File: src/rtl/ring_pkg.sv
// Shared constants, types and helpers for the one-hot ring sequence monitor.
// Helpers work on a MAX_W-wide container so any ring width up to MAX_W can reuse them.
package ring_pkg;

  localparam int RING_W = 4;
  localparam int PH_W   = $clog2(RING_W);
  localparam int MAX_W  = 32;
  localparam int IDX_W  = $clog2(MAX_W);

  typedef struct packed {
    logic [IDX_W-1:0] idx;
    logic             legal;
  } onehot_res_t;

  typedef enum logic [1:0] {
    SEQ_NONE = 2'd0,
    SEQ_ADV  = 2'd1,
    SEQ_HOLD = 2'd2,
    SEQ_ERR  = 2'd3
  } seq_kind_e;

  // Expected successor of a one-hot word inside a ring of 'width' bits; dir=1 rotates left.
  function automatic logic [MAX_W-1:0] rotate_next(input logic [MAX_W-1:0] word,
                                                   input int unsigned      width,
                                                   input logic             dir);
    logic [MAX_W-1:0] mask;
    if (width >= MAX_W) mask = '1;
    else                mask = (MAX_W'(1) << width) - MAX_W'(1);
    if (dir) return ((word << 1) | (word >> (width - 1))) & mask;
    else     return ((word >> 1) | (word << (width - 1))) & mask;
  endfunction

  function automatic onehot_res_t onehot_to_idx(input logic [MAX_W-1:0] word);
    onehot_res_t res;
    int unsigned cnt;
    res = '0;
    cnt = 0;
    for (int i = 0; i < MAX_W; i++) begin
      if (word[i]) begin
        cnt     = cnt + 1;
        res.idx = IDX_W'(i);
      end
    end
    res.legal = (cnt == 1);
    return res;
  endfunction

endpackage

File: src/rtl/ring_seq_monitor_decoder.sv
// Combinational one-hot decoder: binary index of the set bit plus a popcount==1 legality flag.
module ring_onehot_decoder
  import ring_pkg::*;
#(
  parameter int WIDTH = RING_W
) (
  input  logic [WIDTH-1:0]         i_word,
  output logic [$clog2(WIDTH)-1:0] o_idx,
  output logic                     o_legal
);

  localparam int PW = $clog2(WIDTH);

  onehot_res_t w_res;

  always_comb w_res = onehot_to_idx(MAX_W'(i_word));

  assign o_idx   = PW'(w_res.idx);
  assign o_legal = w_res.legal;

endmodule

File: src/rtl/ring_seq_monitor.sv
// Monitors a one-hot ring counter: decodes the phase, checks legality, rotation order and
// stuck state, counts revolutions. Every output reflects the sample taken at the previous edge.
module ring_seq_monitor
  import ring_pkg::*;
#(
  parameter int WIDTH       = RING_W,
  parameter int SHIFT_LEFT  = 1,
  parameter int STUCK_LIMIT = 3,
  parameter int REV_W       = 8
) (
  input  logic                     i_clock,
  input  logic                     i_reset,
  input  logic [WIDTH-1:0]         i_ring_in,
  input  logic                     i_clear_err,
  output logic [$clog2(WIDTH)-1:0] o_phase_idx,
  output logic                     o_phase_valid,
  output logic [REV_W-1:0]         o_rev_count,
  output logic                     o_err_onehot,
  output logic                     o_err_seq,
  output logic                     o_err_stuck,
  output logic                     o_fault
);

  localparam int PW = $clog2(WIDTH);
  localparam int SW = $clog2(STUCK_LIMIT + 1);
  localparam logic [PW-1:0] WRAP_IDX  = (SHIFT_LEFT != 0) ? '0 : PW'(WIDTH - 1);
  localparam logic [SW-1:0] STUCK_MAX = SW'(STUCK_LIMIT);

  logic [WIDTH-1:0] r_prev;
  logic             r_prev_legal;
  logic             r_primed;
  logic [SW-1:0]    r_stuck_cnt;
  logic [REV_W-1:0] r_rev;
  logic [PW-1:0]    r_phase_idx;
  logic             r_phase_valid;
  logic             r_err_onehot;
  logic             r_err_seq;
  logic             r_err_stuck;
  logic             r_fault;

  logic [PW-1:0]    w_cur_idx;
  logic             w_cur_legal;
  logic             w_checked;
  seq_kind_e        w_kind;
  logic [SW-1:0]    w_stuck_nxt;
  logic             w_stuck_hit;
  logic             w_rev_inc;
  logic             w_eoh_nxt;
  logic             w_eseq_nxt;
  logic             w_estk_nxt;

  ring_onehot_decoder #(.WIDTH(WIDTH)) u_dec (
    .i_word  (i_ring_in),
    .o_idx   (w_cur_idx),
    .o_legal (w_cur_legal)
  );

  // Only a legal sample following a legal, primed sample is compared; anything else re-primes.
  assign w_checked = r_primed & r_prev_legal & w_cur_legal;

  always_comb begin
    w_kind = SEQ_NONE;
    if (w_checked) begin
      if (MAX_W'(i_ring_in) == rotate_next(MAX_W'(r_prev), WIDTH, SHIFT_LEFT != 0))
        w_kind = SEQ_ADV;
      else if (i_ring_in == r_prev)
        w_kind = SEQ_HOLD;
      else
        w_kind = SEQ_ERR;
    end
  end

  always_comb begin
    w_stuck_nxt = r_stuck_cnt;
    w_stuck_hit = 1'b0;
    if (!w_cur_legal) begin
      w_stuck_nxt = '0;
    end else if (w_kind == SEQ_HOLD) begin
      if (r_stuck_cnt < STUCK_MAX) begin
        w_stuck_nxt = r_stuck_cnt + 1'b1;
        w_stuck_hit = (w_stuck_nxt == STUCK_MAX);
      end
    end else begin
      w_stuck_nxt = SW'(1);
    end
  end

  assign w_rev_inc  = (w_kind == SEQ_ADV) && (w_cur_idx == WRAP_IDX);
  // A new error in the same cycle as a clear keeps the flag set.
  assign w_eoh_nxt  = ~w_cur_legal         | (r_err_onehot & ~i_clear_err);
  assign w_eseq_nxt = (w_kind == SEQ_ERR)  | (r_err_seq    & ~i_clear_err);
  assign w_estk_nxt = w_stuck_hit          | (r_err_stuck  & ~i_clear_err);

  always_ff @(posedge i_clock or posedge i_reset) begin
    if (i_reset) begin
      r_prev        <= '0;
      r_prev_legal  <= 1'b0;
      r_primed      <= 1'b0;
      r_stuck_cnt   <= '0;
      r_rev         <= '0;
      r_phase_idx   <= '0;
      r_phase_valid <= 1'b0;
      r_err_onehot  <= 1'b0;
      r_err_seq     <= 1'b0;
      r_err_stuck   <= 1'b0;
      r_fault       <= 1'b0;
    end else begin
      r_prev        <= i_ring_in;
      r_prev_legal  <= w_cur_legal;
      r_primed      <= 1'b1;
      r_stuck_cnt   <= w_stuck_nxt;
      if (w_rev_inc) r_rev <= r_rev + 1'b1;
      if (w_cur_legal) r_phase_idx <= w_cur_idx;
      r_phase_valid <= w_cur_legal;
      r_err_onehot  <= w_eoh_nxt;
      r_err_seq     <= w_eseq_nxt;
      r_err_stuck   <= w_estk_nxt;
      r_fault       <= w_eoh_nxt | w_eseq_nxt | w_estk_nxt;
    end
  end

  assign o_phase_idx   = r_phase_idx;
  assign o_phase_valid = r_phase_valid;
  assign o_rev_count   = r_rev;
  assign o_err_onehot  = r_err_onehot;
  assign o_err_seq     = r_err_seq;
  assign o_err_stuck   = r_err_stuck;
  assign o_fault       = r_fault;

endmodule
File: config.mk
export PLATFORM = asap7
export DESIGN_NAME = ring_seq_monitor
export DESIGN_NICKNAME = d
export VERILOG_FILES = /design/src/rtl/ring_pkg.sv /design/src/rtl/ring_seq_monitor_decoder.sv /design/src/rtl/ring_seq_monitor.sv
export SDC_FILE = /design/constraint.sdc
export NUM_CORES = 1
export LEC_CHECK = 0
export BUFFER_PORTS_ARGS = -buffer_cell BUFx2_ASAP7_75t_R
export CORE_UTILIZATION = 56
export CORNER = TC
export DETAILED_ROUTE_END_ITERATION = 8
export PLACE_DENSITY = 0.78
export SLEW_MARGIN = 20
export SYNTH_ARGS = -nofsm -noshare
export SYNTH_HDL_FRONTEND = slang
export SYNTH_SLANG_ARGS = --single-unit
File: constraint.sdc
# times in ps, capacitances in fF
create_clock -name i_clock -period 280 [get_ports i_clock]
set_clock_uncertainty 10 [all_clocks]
set_input_delay 28 -clock i_clock [delete_from_list [all_inputs] [get_ports i_clock]]
set_output_delay 28 -clock i_clock [all_outputs]
set_load 1 [all_outputs]
==> results of run 1 <==
[power breakdown]
group          total, uW  leakage (uW)  switching, uW  internal, uW
Clock               50.2      0.000443           27.1          23.0
Sequential          73.5       0.00363           3.90          69.6
Combinational       34.3        0.0104           17.2          17.1
[area by class of cell]
cell class,count,area [um^2],area share (%)
flip-flops and latches,22,8.340,38.67
multi-input cells,58,7.450,34.55
repair buffers,31,2.274,10.55
well taps,40,1.166,5.409
tie cells,23,1.006,4.665
inverters,21,0.9331,4.327
clock buffers,4,0.3937,1.826
[kinds of logic after synthesis]
kind of cell | count (synthesis) | synth area share (%)
xor gates and xnor gates | 21 | 19.90
AOI/OAI and AO/OA | 13 | 9.326
and+or+nand+nor | 24 | 13.32
DFF | 22 | 47.63
other | 1 | 0.2498
buffers and inverters | 27 | 9.575
[cell usage after synthesis, drive strengths merged]
cell type	n	area (um^2)
DFFASRHQN	22	8.340
INV	21	0.9331
XNOR2	15	2.522
OR4	7	0.7290
BUF	6	0.7436
XOR2	6	0.9623
OR3	4	0.3499
AO21	3	0.2624
OR5	3	0.3499
AND4	2	0.2041
AOI21	2	0.2333
NAND2	2	0.1750
NOR2	2	0.1750
OAI21	2	0.2333
OAI22	2	0.2916
OR2	2	0.1750
AND2	1	0.08748
AND3	1	0.08748
AO22	1	0.1458
AOI22	1	0.1458
OA21	1	0.1021
OA31	1	0.2187
TIEHI	1	0.04374
[metrics by stage]
step,total power (uW),setup WS [ps]
final,157.9,9.537
after global routing,163.4,3.545
after CTS,158.7,9.344
after detailed placement,108.3,9.712
after global placement,107.7,16.06
after floorplan,102.9,22.26
[metal layers]
| layer | vias to the layer above | wire length (um) | GRT usage [%] |
|---|---|---|---|
| M1 | 415 | - | - |
| M2 | 578 | 94 | 12.82 |
| M3 | 56 | 130 | 11.83 |
| M4 | 13 | 23 | 2.067 |
| M5 | 0 | 10 | 2.693 |
| M6 | 0 | 0 | 0 |
| M7 | - | 0 | 0 |
[worst paths after layout]
check                            endpoint           start
hold / removal             o_rev_count[6]         i_reset
max in group asynchronous       r_prev[3]         i_reset
min in group i_clock          o_err_stuck     i_clear_err
setup / recovery           o_rev_count[6]       r_prev[2]
setup reg to reg           o_rev_count[6]       r_prev[2]
hold reg to reg            o_phase_idx[0]  o_phase_idx[0]
[flip-flops by register name, indices dropped and copies added, names as in the netlist]
name	cells
o_rev_count	8
r_prev	4
o_phase_idx	2
r_stuck_cnt	2
o_err_onehot	1
o_err_seq	1
o_err_stuck	1
o_fault	1
o_phase_valid	1
r_primed	1
[what timing repair did]
item,in CTS,in global routing
hold buffers,9,0
gates resized for setup,0,0
hold endpoints to repair,8,0
[worst register-to-register path: stages, from the launching register on]
cell and delay (ps):
DFFASRHQNx1 81, XNOR2x1 29, OR4x1 61, OR4x1 48, XNOR2x2 31
==> metrics.txt, run 1 <==
Initial DRC Count 11; pwr dens about 7300 nW/um^2; Crit. End Element register; post-synthesis cell count ~110; Layout Cells excl Fill a little under 200; Cells after DPL approximately 190; synth warn 1; Vias/cell roughly 5.3; Worst VDD drop 4766 uV; Max Root-Sink Buffers 2; Netlist cell types 28; delay-heaviest family, CP simple AND/OR/NAND/NOR gates; worst-margin pin slew 175.6 ps; Worst slew margin a little under half; largest net degree at the start of global routing 23; crit-path most repeated cell OR4x1; synthesized area ~18 um^2; share of cells above drive strength 1 a little over a third; GRT Total Usage about 6.0%; area delta synth->final 23.14%; Post-DP Area slightly above 20 um^2; average cell area after synthesis 0.1621 um^2; Worst Path Required ~310 ps; vias in the first global route 1006; Clock Latency Late Sink about 47 ps; Rows 20; critical path's slowest cell DFFASRHQNx1; crit path time final around 270 ps; FF-to-FF path depth 4; number of port buffers 21; flop2flop setup slack between 9 and 10 ps; crit-path max FO 9; DP HPWL ~210 um; RSZ-0062 raised after global routing false; # setup viols final 0; CP Launch Type register; sequential fraction of the synthesis area between 40% and 50%; commonest non-fill, non-tap cell in the layout BUFx2; IO Pins 22; DRC viols 0; die area between 50 and 60 um^2; most frequent cells in the layout BUFx2 (33), TIEHIx1 (23), DFFASRHQNx1 (22); Filler cells about 150; final core occ between 70% and 80%; CTS root buf BUFx2; DIE WIDTH around 7.6 um; Post-CTS Setup Repair Bufs 0; initial core utilization 58.30%; hold crit path type input port to asynchronous set/reset pin; run status finished clean; MaxCap Viol Count 0; #FFs+latches synth 22; fin area ~22 um^2; crit path DAT 297 ps; Final Hold Fails 0; worst hold margin roughly 6.1 ps; WP buf/inv 0; leakage 0.01444 uW; CTS tree done; sinks on the clock net 22; FMAX 3.697 GHz; worst path cell trace XNOR2x1 -> OR4x1 -> OR4x1 -> XNOR2x2; Total Routed Length 258 um; core area between 30 and 40 um^2; H-tree depth 1; antenna cells 0; CP Depth 4; total gr overflow 0; Setup CP Type register to register; first-pass GRT wire length approximately 440 um; Pre-antenna DRT Iters 3; remaining antenna violation count after routing 0; Routability Congestion just under 0.5; post-route clock period utilization a little over nine tenths; DR vias 1062; Pins Over Slew Limit 0; CTS buffer count 3; Fin Setup TNS 0 ps; WL/cell between 1 and 1.5 um; Post-layout nets approximately 170; Die Ht 7.591 um; clock-pin slew on the worst setup and hold paths ~37 ps; Worst path max stage delay 81 ps
Note: power is estimated with default switching activity, not from simulation.
==> inputs of run 2 (changes only) <==
- CORE_ASPECT_RATIO: unset -> 1.5
- clock period: 280 -> 300 ps (I/O delays scaled with it)
==> metrics.txt, run 2 (synthesis gave the netlist of run 1 again) <==
flop2flop setup slack 23 ps (was 10 ps); RSZ-0062 raised after global routing false (unchanged); crit path DAT 300 ps (was 297 ps); commonest non-fill, non-tap cell in the layout BUFx2 (unchanged); WL M3 151 um (was 130 um); number of port buffers 21 (unchanged); M3 Usage GRT 14.30% (was 11.83%); initial core utilization 57.19% (was 58.30%); Pre-antenna DRT Iters 2 (was 3); antenna cells 0 (unchanged); Die Ht 8.848 um (was 7.591 um); GRT Total Usage 6.221% (was 5.956%); Total Routed Length 267 um (was 258 um); H-tree depth 1 (unchanged); DR vias 1063 (was 1062); CTS tree done (unchanged); Crit. End Element register (unchanged); IO Pins 22 (unchanged); Worst slew margin 44.78% (was 45.14%); Resize count post-CTS 0 (unchanged); CP Launch Type register (unchanged); share of cells above drive strength 1 35.22% (unchanged); Cells after DPL 195 (was 186); Worst VDD drop 2663 uV (was 4766 uV); Routability Congestion 0.4830 (was 0.4847); Worst Path Required 322 ps (was 306 ps); Fin Setup TNS 0 ps (unchanged); crit-path max FO 9 (unchanged); GRT Max-Usage Layer M3 (was M2); Clock Latency Late Sink 48 ps (was 47 ps); Rows 25 (was 20); area delta synth->final 24.73% (was 23.14%); DIE WIDTH 6.565 um (was 7.591 um); DP HPWL 218.8 um (was 209 um); sinks on the clock net 22 (unchanged); final core occ 71.33% (was 71.80%); Setup CP Type register to register (unchanged); hold buffer count at CTS 10 (was 9); Vias/cell 5.086 (was 5.337); Layout Cells excl Fill 209 (was 199); MaxCap Viol Count 0 (unchanged); Post-CTS Setup Repair Bufs 0 (unchanged); FMAX 3.607 GHz (was 3.697 GHz); vias in the first global route 1019 (was 1006); Pins Over Slew Limit 0 (unchanged); # setup viols final 0 (unchanged); total gr overflow 0 (unchanged); first-pass GRT wire length 450 um (was 441 um); Tot Pwr 148.1 uW (was 157.9 uW); core area 30.62 um^2 (was 30.03 um^2); WL/cell 1.278 um (was 1.296 um); die area 58.09 um^2 (was 57.62 um^2); CTS buffer count 3 (unchanged); M2 Wirelength 78 um (was 94 um); DRC viols 0 (unchanged); crit path time final 277.3 ps (was 270.5 ps); R2R Path Start r_prev[0] (was r_prev[2]); Post-layout nets 167 (unchanged); pwr dens 6781 nW/um^2 (was 7324 nW/um^2); leakage 0.01440 uW (was 0.01444 uW); Initial DRC Count 7 (was 11); Max Root-Sink Buffers 2 (unchanged); M4 routed wirelength 24 um (was 23 um); M4 Use GR 2.362% (was 2.067%); fin worst setup slack 22.73 ps (was 9.537 ps); reg-to-reg endpoint o_rev_count[6] (unchanged); clock-pin slew on the worst setup and hold paths 38 ps (was 37 ps); Final Hold Fails 0 (unchanged); hold crit path type input port to asynchronous set/reset pin (unchanged); worst-margin pin slew 176.7 ps (was 175.6 ps); Largest register FFs 8 (unchanged); crit path launch r_prev[0] (was r_prev[2]); GRT M2 Usage 10.60% (was 12.82%); post-route clock period utilization 92.42% (was 96.59%); crit path capture o_rev_count[6] (unchanged); most frequent cells in the layout BUFx2 (34), TIEHIx1 (23), DFFASRHQNx1 (22) (was BUFx2 (33), TIEHIx1 (23), DFFASRHQNx1 (22)); remaining antenna violation count after routing 0 (unchanged); pre-CTS setup slack 28.13 ps (was 9.712 ps); largest net degree at the start of global routing 23 (unchanged); CTS root buf BUFx2 (unchanged); FF-to-FF path depth 4 (unchanged); run status finished clean (unchanged)
run 2: cell count changes in the layout (fill, tap and decap cells not counted):
cell / before / now
BUFx2: 33 / 34
BUFx3: 1 / 0
run 2: per-stage QoR:
step	hold WS, ps	cell area (um^2)
finish	10.47	21.84
global route	8.883	21.84
CTS	10.70	21.84
detailed placement	37.86	20.72
global placement	37.46	20.72
floorplan	9.624	18.47
run 2: cell type report:
cell class / count / area (um^2)
clock buffer: 4 / 0.3937
fill: 144 / 8.777
inverter: 21 / 0.9331
multi-input combinational: 58 / 7.450
sequential: 22 / 8.340
tap: 50 / 1.458
tie: 23 / 1.006
timing repair buffer: 31 / 2.260
run 2: worst min-delay path by stage:
stage / to / depth (start not counted) / from
floorplan: r_prev[0] / 0 / i_ring_in[0]
detailed placement: r_prev[0] / 1 / i_ring_in[0]
global route: o_err_stuck / 4 / i_clear_err
CTS: o_err_stuck / 4 / i_clear_err
global placement: r_prev[0] / 1 / i_ring_in[0]
finish: o_rev_count[2] / 2 / i_reset
run 2: power breakdown:
part           total (uW)  switching [uW]  internal (uW)
sequential           68.5            3.63           64.9
clock                47.3            25.8           21.5
combinational        32.2            16.4           15.8
total                 148            45.8            102
run 2: per-layer routing:
layer | vias to the layer above | share of wire, %
M7 | - | 0
M6 | 0 | 0
M1 | 411 | -
M3 | 56 | 57
M2 | 582 | 29
M5 | 0 | 4.5
M4 | 14 | 9.0
run 2: critical path: stages, from the launching register on:
cell,delay [ps]
DFFASRHQNx1,81
XNOR2x1,29
OR4x1,64
OR4x1,46
XNOR2x2,30
